**src/rtl/div_unit.sv**
```systemverilog
// Iterative radix-2 restoring divider for MIPS DIV/DIVU.
// One quotient bit per cycle on operand magnitudes, with sign fix-up when the result is written.
module div_unit #(
    parameter int unsigned WIDTH = 32,
    parameter int unsigned CNT_W = 5
) (
    input  logic             clk,
    input  logic             rst,
    input  logic             start,
    input  logic             sign,
    input  logic [WIDTH-1:0] dividend,
    input  logic [WIDTH-1:0] divisor,
    output logic [WIDTH-1:0] q,
    output logic [WIDTH-1:0] r,
    output logic             busy,
    output logic             done
);

    typedef enum logic [1:0] {StIdle, StBusy, StDone} state_e;

    state_e             r_state;
    logic [CNT_W-1:0]   r_cnt;
    logic [WIDTH-1:0]   r_rem;
    logic [WIDTH-1:0]   r_quo;
    logic [WIDTH-1:0]   r_dmag;
    logic [WIDTH-1:0]   r_dvd_orig;
    logic               r_neg_q;
    logic               r_neg_r;
    logic               r_div_zero;

    logic [WIDTH-1:0]   w_dvd_mag;
    logic [WIDTH-1:0]   w_dsr_mag;
    logic [WIDTH:0]     w_rem_sh;
    logic               w_ge;
    logic [WIDTH-1:0]   w_diff;
    logic [WIDTH-1:0]   w_rem_nxt;
    logic [WIDTH-1:0]   w_quo_nxt;
    logic [WIDTH-1:0]   w_q_fix;
    logic [WIDTH-1:0]   w_r_fix;

    // Magnitudes are taken as unsigned, so |0x8000_0000| stays 0x8000_0000.
    assign w_dvd_mag = (sign && dividend[WIDTH-1]) ? (~dividend + 1'b1) : dividend;
    assign w_dsr_mag = (sign && divisor[WIDTH-1]) ? (~divisor + 1'b1) : divisor;

    // rem < divisor always holds, so the low WIDTH bits of the difference are exact when w_ge.
    assign w_rem_sh  = {r_rem, r_quo[WIDTH-1]};
    assign w_ge      = (w_rem_sh >= {1'b0, r_dmag});
    assign w_diff    = w_rem_sh[WIDTH-1:0] - r_dmag;
    assign w_rem_nxt = w_ge ? w_diff : w_rem_sh[WIDTH-1:0];
    assign w_quo_nxt = {r_quo[WIDTH-2:0], w_ge};

    assign w_q_fix = r_div_zero ? {WIDTH{1'b1}} :
                     (r_neg_q ? (~w_quo_nxt + 1'b1) : w_quo_nxt);
    assign w_r_fix = r_div_zero ? r_dvd_orig :
                     (r_neg_r ? (~w_rem_nxt + 1'b1) : w_rem_nxt);

    always_ff @(posedge clk) begin
        if (rst) begin
            r_state    <= StIdle;
            r_cnt      <= '0;
            r_rem      <= '0;
            r_quo      <= '0;
            r_dmag     <= '0;
            r_dvd_orig <= '0;
            r_neg_q    <= 1'b0;
            r_neg_r    <= 1'b0;
            r_div_zero <= 1'b0;
            q          <= '0;
            r          <= '0;
            busy       <= 1'b0;
            done       <= 1'b0;
        end else begin
            done <= 1'b0;
            case (r_state)
                StIdle, StDone: begin
                    if (start) begin
                        r_state    <= StBusy;
                        r_cnt      <= '0;
                        r_rem      <= '0;
                        r_quo      <= w_dvd_mag;
                        r_dmag     <= w_dsr_mag;
                        r_dvd_orig <= dividend;
                        r_neg_q    <= sign & (dividend[WIDTH-1] ^ divisor[WIDTH-1]);
                        r_neg_r    <= sign & dividend[WIDTH-1];
                        r_div_zero <= (divisor == '0);
                        busy       <= 1'b1;
                    end else begin
                        r_state <= StIdle;
                    end
                end
                StBusy: begin
                    r_rem <= w_rem_nxt;
                    r_quo <= w_quo_nxt;
                    r_cnt <= r_cnt + 1'b1;
                    if (r_cnt == CNT_W'(WIDTH - 1)) begin
                        r_state <= StDone;
                        busy    <= 1'b0;
                        done    <= 1'b1;
                        q       <= w_q_fix;
                        r       <= w_r_fix;
                    end
                end
                default: r_state <= StIdle;
            endcase
        end
    end

endmodule
```
**config.mk**
```make
export PLATFORM = ihp-sg13g2
export DESIGN_NAME = div_unit
export DESIGN_NICKNAME = d
export VERILOG_FILES = /design/src/rtl/div_unit.sv
export SDC_FILE = /design/constraint.sdc
export NUM_CORES = 1
export LEC_CHECK = 0
export ABC_AREA = 1
export BUFFER_PORTS_ARGS = -buffer_cell sg13g2_buf_2
export CORE_MARGIN = 20
export CORE_UTILIZATION = 55
export DETAILED_ROUTE_END_ITERATION = 8
export PLACE_DENSITY = 0.8
export SETUP_SLACK_MARGIN = 0.4
export SLEW_MARGIN = 10
export SYNTH_ARGS = -nofsm -noshare
export SYNTH_HDL_FRONTEND = slang
export SYNTH_SLANG_ARGS = --single-unit
```
**constraint.sdc**
```tcl
create_clock -name clk -period 11.1 [get_ports clk]
set_input_delay 1.665 -clock clk [delete_from_list [all_inputs] [get_ports clk]]
set_output_delay 1.665 -clock clk [all_outputs]
set_load 0.1 [all_outputs]
```
# ---- Yosys cells after proc, flatten, opt, wreduce, memory -nomap -nowiden
# Index checks and enable logic that the tools add are counted.
# Widths: inputs -> output; s select.
dict set report totals {
  output_inout_bits 66
  in_bits 68
  register_bits 204
}
dict set report classes {
  n_addsub 6
  n_eq_ne 5
  magnitude_cmp 1
  mux 20
  bitwise_logic 8
  n_reduce_logical 11
}
# cell n
set op_table {}
lappend op_table {{$mux 32} 9}
lappend op_table {{$add 32x1->32 const B} 4}
lappend op_table {{$not 32->32} 4}
lappend op_table {{$pmux 32 s2} 2}
lappend op_table {{$ge 33x32->1} 1}
lappend op_table {{$logic_not 32->1} 1}
lappend op_table {{$sub 32x32->32} 1}
lappend op_table {{$pmux 5 s2} 1}
lappend op_table {{$reduce_and 2->1} 3}
lappend op_table {{$add 5x1->5 const B} 1}
lappend op_table {{$eq 5x5->1 const B} 1}
lappend op_table {{$mux 5} 1}
lappend op_table {{$mux 1} 4}
lappend op_table {{$ne 2x2->1 const B} 2}
lappend op_table {{$pmux 2 s2} 1}
lappend op_table {{$reduce_or 2->1} 2}
lappend op_table {{$reduce_and 3->1} 1}
lappend op_table {{$and 1x1->1} 2}
lappend op_table {{$eq 2x1->1 const B} 1}
lappend op_table {{$eq 2x2->1 const B} 1}
lappend op_table {{$logic_and 1x1->1} 2}
lappend op_table {{$logic_not 2->1} 1}
lappend op_table {{$mux 2} 1}
lappend op_table {{$pmux 1 s2} 1}
lappend op_table {{other kinds (3)} 3}

# ---- Longest topological paths before layout
# Gate-level depths: netlist (run 1).
dict set report logic_depth {
  word_depth 6
  ltp_mapped 51
  ltp_nobuf 51
}

# ---- Worst setup path after synthesis (run 1)
# OpenSTA, ideal clock, no wires.
dict set report synth_path {
  path_kind {input -> register}
  from {in divisor[0]}
  to {reg r_dmag[31]}
  arrival_ns 4.186
  stages 30
  path_slack_ns 6.788
  setup_time_ns 0.126
  path_cell_list {inv_1 nand3b_1 nand2b_1 nor4_1 nand3b_1 nor2_1 inv_1 nor3_1 nand2b_1 nor2_1 inv_1 nor3_1 nand2b_1 nor2_1 nand2b_1 nor2_1 nand2b_1 nor2_1 inv_1 nor3_1 nand2b_1 nor2_1 inv_1 nor2_1 inv_1 nor3_1 nand2b_1 o21ai_1 nand3_1 a21oi_1}
}
dict set report synth_between {
  elab_chain_cells 3
}
# element line_no
set synth_rtl {}
lappend synth_rtl {{start: declaration} 12} ;# input logic [WIDTH-1:0] divisor,
lappend synth_rtl {{$not 32->32} 43} ;# assign w_dsr_mag = (sign && divisor[WIDTH-1]) ? (~divisor + 1'b1) : divisor;
lappend synth_rtl {{$add 32x1->32} 43}
lappend synth_rtl {{$mux 32} 43}
lappend synth_rtl {{end signal: assignment} 81} ;# r_dmag <= w_dsr_mag;
lappend synth_rtl {{end: declaration} 25} ;# logic [WIDTH-1:0] r_dmag;
# No other way between the ends.
# A chain may end at the register's enable or synchronous reset.

# ---- Worst setup path in the final report (run 1)
dict set report layout_path {
  from {reg r_dmag[0]}
  to {reg q[30]}
}
dict set report layout_between {
  elab_chain_cells 5
}
# element line_no
set layout_rtl {}
lappend layout_rtl {{$ge 33x32->1} 47} ;# assign w_ge = (w_rem_sh >= {1'b0, r_dmag});
lappend layout_rtl {{$not 32->32} 53} ;# (r_neg_q ? (~w_quo_nxt + 1'b1) : w_quo_nxt);
lappend layout_rtl {{$add 32x1->32} 53}
lappend layout_rtl {{$mux 32} 53}
lappend layout_rtl {{$mux 32} 52} ;# assign w_q_fix = r_div_zero ? {WIDTH{1'b1}} :
lappend layout_rtl {{end signal: assignment} 99} ;# q <= w_q_fix;
lappend layout_rtl {{end: declaration} 13} ;# output logic [WIDTH-1:0] q,
# No other way between the ends.

==> flow_summary_export.csv, run 1 <==
group,metric,value,unit
critical_path,critPathLaunchType,"flip-flop",
critical_path,critPathMaxStageDelay,0.28,ns
drt,first_pass_iters,5,
global_route,grt_pass1_vias,12124,
finish,syn2layout_area_growth,18.4,%
timing,fin_crit_sh,43.2,%
outcome,status,"finished clean",
worst_hold_path,hp-class,"flip-flop to flip-flop",
yosys,yosysSeqAreaShare,43.2,%
die,die_w,245,µm
critical_path,reg2reg_slack,6.31,ns
die,dieArea,0.0601,mm²
timing,tightest_slew,0.377,ns
finish,drive_above_1_share,9.70,%
critical_path,reg2regPathDepth,53,
yosys,synth.most_common_cell,"nand2_1",
critical_path,crit_arrival,4.97,ns
drt,drt-metal2-wl,26100,µm
drt,drtIter0Drc,644,
yosys,synthesis.instances,1726,
clock_tree,cts.sinks,204,
yosys,synth_ff_type,"dfrbpq_1",
finish,multi_input_area,0.0114,mm²
timing,finalHoldViolCount,0,
clock_tree,cts_resized,0,
timing,rsz0062_at_grt,"false",
yosys,yosys.area.top_type,"dfrbpq_1",
power,vdd_drop_max,2290,µV
global_route,antenna_found_initial,0,
die,num_rows,53,
finish,fin_nets,2191,
drt,drc,0,
yosys,synth_top_area_share,43.2,%
critical_path,cp-end-kind,"flip-flop",
yosys,ys_ff_latch,204,
drt,ant_nets,0,
timing,period_needed,4.79,ns
clock_tree,post-cts-setup-buffers,0,
die,ios,134,
finish,utilization,66.9,%
clock_tree,clk_pin_slew,0.03,ns
die,start_util,56.5,%
placement,dp_hpwl,38800,µm
yosys,netlist_area,0.0231,mm²
global_route,grt_overflow,0,
die,nWellTaps,0,
yosys,synth_cell_types,30,
critical_path,cp.required,11.28,ns
timing,fin_setup_tns,0,ns
timing,setup_viol,0,
die,core_area,0.0410,mm²
drt,wire_per_inst,22.6,µm
power,power_leakage,977,nW
yosys,synthTopCellsByCount,"299 x nand2_1, 246 x a21oi_1, 204 x dfrbpq_1",
critical_path,crit_path_top_delay_cell,"buf_1",
clock_tree,cts_tree,"done",
yosys,syn_area_per_cell,13.4,µm²
timing,skew,0.0126,ns
drt,wl_metal4,1630,µm
clock_tree,htreeDepth,2,
finish,regArea,0.00999,mm²
power,total_power,2.36,mW
yosys,ys_top_cells_by_area,"dfrbpq_1 43%, a21oi_1 9.6%, nand2_1 9.4%",
critical_path,worstReg2RegEnd,"q[30]",
critical_path,endpoint,"q[30]",
clock_tree,cts_inserted_buffers,31,
die,die_h,245,µm
timing,slew_viol_final,0,
run,maxCapViolCount,0,
drt,route.vias.total,12148,
global_route,grt_max_degree,9,
drt,routed_wl,48000,µm
finish,fill_cells,2137,
critical_path,cpMostUsedCell,"nand2_2",
timing,slew_headroom,85.0,%
timing,drv_fanout,0,
critical_path,crit_fanout,8,
finish,diodes,0,
clock_tree,ctsHoldBuffers,0,
critical_path,criticalPathCategory,"flip-flop to flip-flop",
yosys,ys_warn_count,1,
drt,wl_metal3,20200,µm
global_route,grt_use_total,10.4,%
drt,via_per_inst,5.72,
timing,fmax,0.209,GHz
critical_path,timing.rr.start,"r_dmag[0]",
placement,gp_congestion,0.535,
global_route,grt_pass1_wl,76600,µm
placement,io_buffer_count,133,
clock_tree,clockBufferDepth,3,
clock_tree,root_buffer,"buf_8",
power,powerDensity,86.2,mW/mm²
critical_path,startpoint,"r_dmag[0]",
clock_tree,clkLatencyLatePin,0.31,ns
==> cell type report <==
class | count | area share [%]
tie cells | 204 | 5.40
repair buffers | 259 | 7.74
inverters | 180 | 3.61
flip-flops and latches | 204 | 36.5
clock buffers | 33 | 5.07
multi-input cells | 1243 | 41.7
clock inverters | 1 | 0.0397
==> registers in the layout, summed over array words and instances (netlist names), 2 cells and up <==
signal	flops
q	32
r	32
r_dmag	32
r_dvd_orig	32
r_quo	32
r_rem	32
r_cnt	5
r_state	2
==> per-stage QoR <==
| step | area [µm²] | hold slack (ns) | instances | setup slack (ns) |
|---|---|---|---|---|
| after global placement | 26000 | 0.279 | 2090 | 6.30 |
| final | 27400 | 0.290 | 2124 | 6.31 |
| after CTS | 27400 | 0.292 | 2124 | 6.42 |
| after detailed placement | 26000 | 0.284 | 2090 | 6.23 |
| after floorplan | 24600 | 0.267 | 1929 | 6.79 |
| after global routing | 27400 | 0.300 | 2124 | 5.81 |
==> worst min-delay path by stage <==
stage / start / endpoint / slack, ns / cells past startpoint
3_3_place_gp: r_dvd_orig[12] / r_dvd_orig[12] / 0.28 / 2
4_1_cts: r_dvd_orig[31] / r_dvd_orig[31] / 0.29 / 2
2_1_floorplan: r_dvd_orig[10] / r_dvd_orig[10] / 0.27 / 2
5_1_grt: r_dvd_orig[31] / r_dvd_orig[31] / 0.30 / 2
3_5_place_dp: r_dvd_orig[31] / r_dvd_orig[31] / 0.28 / 2
6_report: r_dvd_orig[13] / r_dvd_orig[13] / 0.29 / 2
==> power by group <==
group          switching (mW)  internal, mW  total [mW]
clock network           0.222         0.398       0.620
logic                   0.439         0.226       0.665
registers              0.0247          1.05        1.08
==> layout by cell type, fill, tap and decap left out, drive strengths merged, types with 4 or more instances in the layout <==
cell type,synthesis,routed
nand2,327,327
buf,98,292
a21oi,246,246
dfrbpq,204,204
tiehi,1,204
inv,180,181
nor2,170,170
o21ai,148,148
xnor2,90,90
a22oi,68,68
nand3,52,52
xor2,33,33
nand2b,25,25
nor2b,23,23
nor3,20,20
nand3b,8,8
a21o,8,8
and2,7,7
nand4,7,7
a221oi,5,5
nor4,4,4
==> worst max-delay path: cells and delay by family (launching register included) <==
family	cells	cell delay [ns]
flip-flops	1	0.22
AND/OR/NAND/NOR	46	3.52
AO/OA/AOI/OAI	3	0.35
buffers and inverters	4	0.56
==> metal layers <==
layer   share of wire [%]  global-route usage [%]
Metal2                 54                    27.0
Metal3                 42                    15.7
Metal5                  0                       0
Metal4                3.4                  0.0721
==> cells by family (layout without fill, tap and decap cells) <==
| group | count (synthesis) | in the layout | synth area share, % |
|---|---|---|---|
| xor+xnor | 123 | 123 | 7.72 |
| buf+inv | 278 | 473 | 7.43 |
| flops | 204 | 204 | 43.2 |
| other cells | 1 | 204 | 0.0314 |
| compound gates | 475 | 475 | 19.4 |
| simple gates | 645 | 645 | 22.2 |
Note: power is estimated with default switching activity, not from simulation.
==> run 2: changes to the inputs <==
--- a/config.mk
+++ b/config.mk
@@ -5,12 +5,12 @@
 export SDC_FILE = /design/constraint.sdc
 export NUM_CORES = 1
 export LEC_CHECK = 0
-export ABC_AREA = 1
+export ABC_AREA = 0
 export BUFFER_PORTS_ARGS = -buffer_cell sg13g2_buf_2
 export CORE_MARGIN = 20
 export CORE_UTILIZATION = 55
 export DETAILED_ROUTE_END_ITERATION = 8
-export PLACE_DENSITY = 0.8
+export PLACE_DENSITY = 0.82
 export SETUP_SLACK_MARGIN = 0.4
 export SLEW_MARGIN = 10
 export SYNTH_ARGS = -nofsm -noshare
==> constraint.sdc (replaced) <==
create_clock -name clk -period 4.4 [get_ports clk]
set_input_delay 0.66 -clock clk [delete_from_list [all_inputs] [get_ports clk]]
set_output_delay 0.66 -clock clk [all_outputs]
set_load 0.1 [all_outputs]
==> run 2 against run 1 <==
  * Utilization shrank 4.4 points
  * Critical endpoint is now q[29]
  * Final area grew 8.0%
  * Via count up 15%
  * Flip-flop and latch count stayed put
  * Worst hold slack improved by 0.0071 ns
  * Clock power rose to 2.5 times the previous value
  * Synthesized cell count rose by 15%
  * First-iteration DRC count up 33%
  * Critical path depth is 36 lower
  * Sequential share of layout area is 2.7 points lower
  * Total power up 99%
==> flow_summary_export.csv, run 2 <==
group,metric,value,unit
finish,final_common_cell,"nor2_1",
worst_hold_path,hp-start,"r_dvd_orig[18]",
finish,fin_nets,2296,
clock_tree,cts_resized,0,
timing,holdWs,0.298,ns
yosys,netlist_area,0.0267,mm²
finish,diodes,0,
clock_tree,cts.sinks,204,
drt,route.vias.total,14004,
yosys,ys_top_cells_by_area,"dfrbpq_1 37%, a21oi_1 6.6%, nor2_1 6.1%",
placement,dpl_cell_area,0.0282,mm²
clock_tree,cts_tree,"done",
clock_tree,clk_pin_slew,0.03,ns
run,maxCapViolCount,0,
yosys,yosysSeqAreaShare,37.4,%
global_route,grt_pass1_wl,89500,µm
critical_path,timing.rr.start,"r_rem[25]",
die,ios,134,
power,power_leakage,1250,nW
drt,routed_wl,57100,µm
power,total_power,4.70,mW
global_route,grt_overflow,0,
drt,ant_nets,0,
yosys,syn_area_per_cell,13.5,µm²
global_route,grt_use_total,10.8,%
clock_tree,clkLatencyLatePin,0.31,ns
die,num_rows,57,
drt,wire_per_inst,25.6,µm
critical_path,critPathLaunchType,"flip-flop",
finish,drive_above_1_share,8.21,%
timing,setup_viol,0,
placement,io_buffer_count,133,
yosys,yosys.area.top_type,"dfrbpq_1",
critical_path,cp-end-kind,"flip-flop",
timing,drv_fanout,0,
placement,dp_hpwl,46100,µm
yosys,synth.most_common_cell,"nor2_1",
placement,dp_slack,0.800,ns
finish,fill_cells,2524,
die,nWellTaps,0,
timing,slew_viol_final,0,
placement,gp_congestion,0.556,
critical_path,crit_arrival,3.80,ns
timing,setup_ws,0.780,ns
drt,drtIter0Drc,858,
timing,slew_headroom,79.6,%
timing,rsz0062_at_grt,"false",
clock_tree,cts_inserted_buffers,31,
timing,fmax,0.276,GHz
timing,finalHoldViolCount,0,
die,die_h,260,µm
outcome,status,"finished clean",
drt,drc,0,
die,die_w,260,µm
die,start_util,56.4,%
yosys,synthTopCellsByCount,"226 x nor2_1, 214 x nand2_1, 204 x dfrbpq_1",
finish,layout_common_cells,"226 x nor2_1, 214 x nand2_1, 204 x dfrbpq_1, 204 x tiehi, 195 x a21oi_1",
timing,fin_setup_tns,0,ns
power,powerDensity,159,mW/mm²
die,core_area,0.0474,mm²
drt,via_per_inst,6.28,
timing,tightest_slew,0.511,ns
critical_path,criticalPathCategory,"flip-flop to flip-flop",
finish,syn2layout_area_growth,10.8,%
global_route,antenna_found_initial,0,
worst_hold_path,hp-class,"flip-flop to flip-flop",
die,dieArea,0.0678,mm²
timing,period_needed,3.62,ns
clock_tree,post-cts-setup-buffers,0,
power,vdd_drop_max,8920,µV
global_route,grt_max_degree,9,
yosys,synthesis.instances,1980,
clock_tree,clockBufferDepth,3,
critical_path,crit_fanout,8,
yosys,synth_top_area_share,37.4,%
yosys,synth_ff_type,"dfrbpq_1",
finish,stdcell_area,0.0296,mm²
yosys,ys_ff_latch,204,
timing,fin_crit_sh,82.3,%
clock_tree,htreeDepth,2,
critical_path,startpoint,"r_rem[25]",
global_route,grt_pass1_vias,13461,
drt,first_pass_iters,4,
critical_path,cp.required,4.58,ns
yosys,synth_cell_types,35,
clock_tree,ctsHoldBuffers,0,
yosys,ys_warn_count,1,
clock_tree,root_buffer,"buf_8",
timing,skew,0.0120,ns
==> run 2: critical path, stage by stage, from the launching register on <==
cell      delay, ns
dfrbpq_1       0.25
nand2b_1       0.13
a21oi_2        0.08
a21oi_1        0.08
a221oi_1       0.22
nand3_1        0.20
a221oi_1       0.45
a21o_1         0.32
nor2_1         0.20
or4_1          0.27
or4_1          0.21
or3_1          0.19
or4_1          0.28
buf_1          0.17
or2_1          0.14
o21ai_1        0.11
xor2_1         0.13
a21oi_1        0.07
==> run 2: stage by stage <==
| step | utilization (%) | std cells |
|---|---|---|
| 6_report | 62.5 | 2229 |
| 5_1_grt | 62.5 | 2229 |
| 4_1_cts | 62.5 | 2229 |
| 3_5_place_dp | 59.5 | 2195 |
| 3_3_place_gp | 59.5 | 2195 |
| 2_1_floorplan | - | 2183 |
==> run 2: path summary, 6_finish.rpt <==
path                    endpoint  slack, ns  cells after the start
setup / recovery           q[29]       0.78                     17
setup reg to reg           q[29]       0.78                     17
hold / removal    r_dvd_orig[18]       0.30                      2
hold reg to reg   r_dvd_orig[18]       0.30                      2
==> run 2: logic make-up (layout without fill, tap and decap cells) <==
family / after synthesis / count (layout) / synth area share, %
simple gates: 826 / 826 / 26.7
flops: 204 / 204 / 37.4
other cells: 1 / 204 / 0.0272
xor+xnor: 167 / 167 / 9.08
compound gates: 453 / 453 / 16.8
mux: 7 / 7 / 0.476
buf+inv: 322 / 368 / 9.50
==> run 2: layer usage <==
| metal | routed length [µm] | vias up | track usage [%] |
|---|---|---|---|
| Metal5 | 40 | - | 0 |
| Metal4 | 2900 | 7 | 0.254 |
| Metal3 | 24100 | 515 | 16.3 |
| Metal2 | 30100 | 6401 | 28.0 |
| Metal1 | - | 7081 | - |
==> run 2: layout make-up <==
class / count / area (µm²) / area share (%)
timing repair buffer: 272 / 2220 / 7.48
inverter: 62 / 341 / 1.15
sequential: 204 / 9990 / 33.8
clock inverter: 1 / 10.9 / 0.0368
clock buffer: 33 / 1390 / 4.69
tie: 204 / 1480 / 5.00
multi-input combinational: 1453 / 14200 / 47.9
==> run 2: power by group <==
part	internal [mW]	switching [mW]
Clock	1.00	0.559
Sequential	2.59	0.0540
Combinational	0.179	0.313
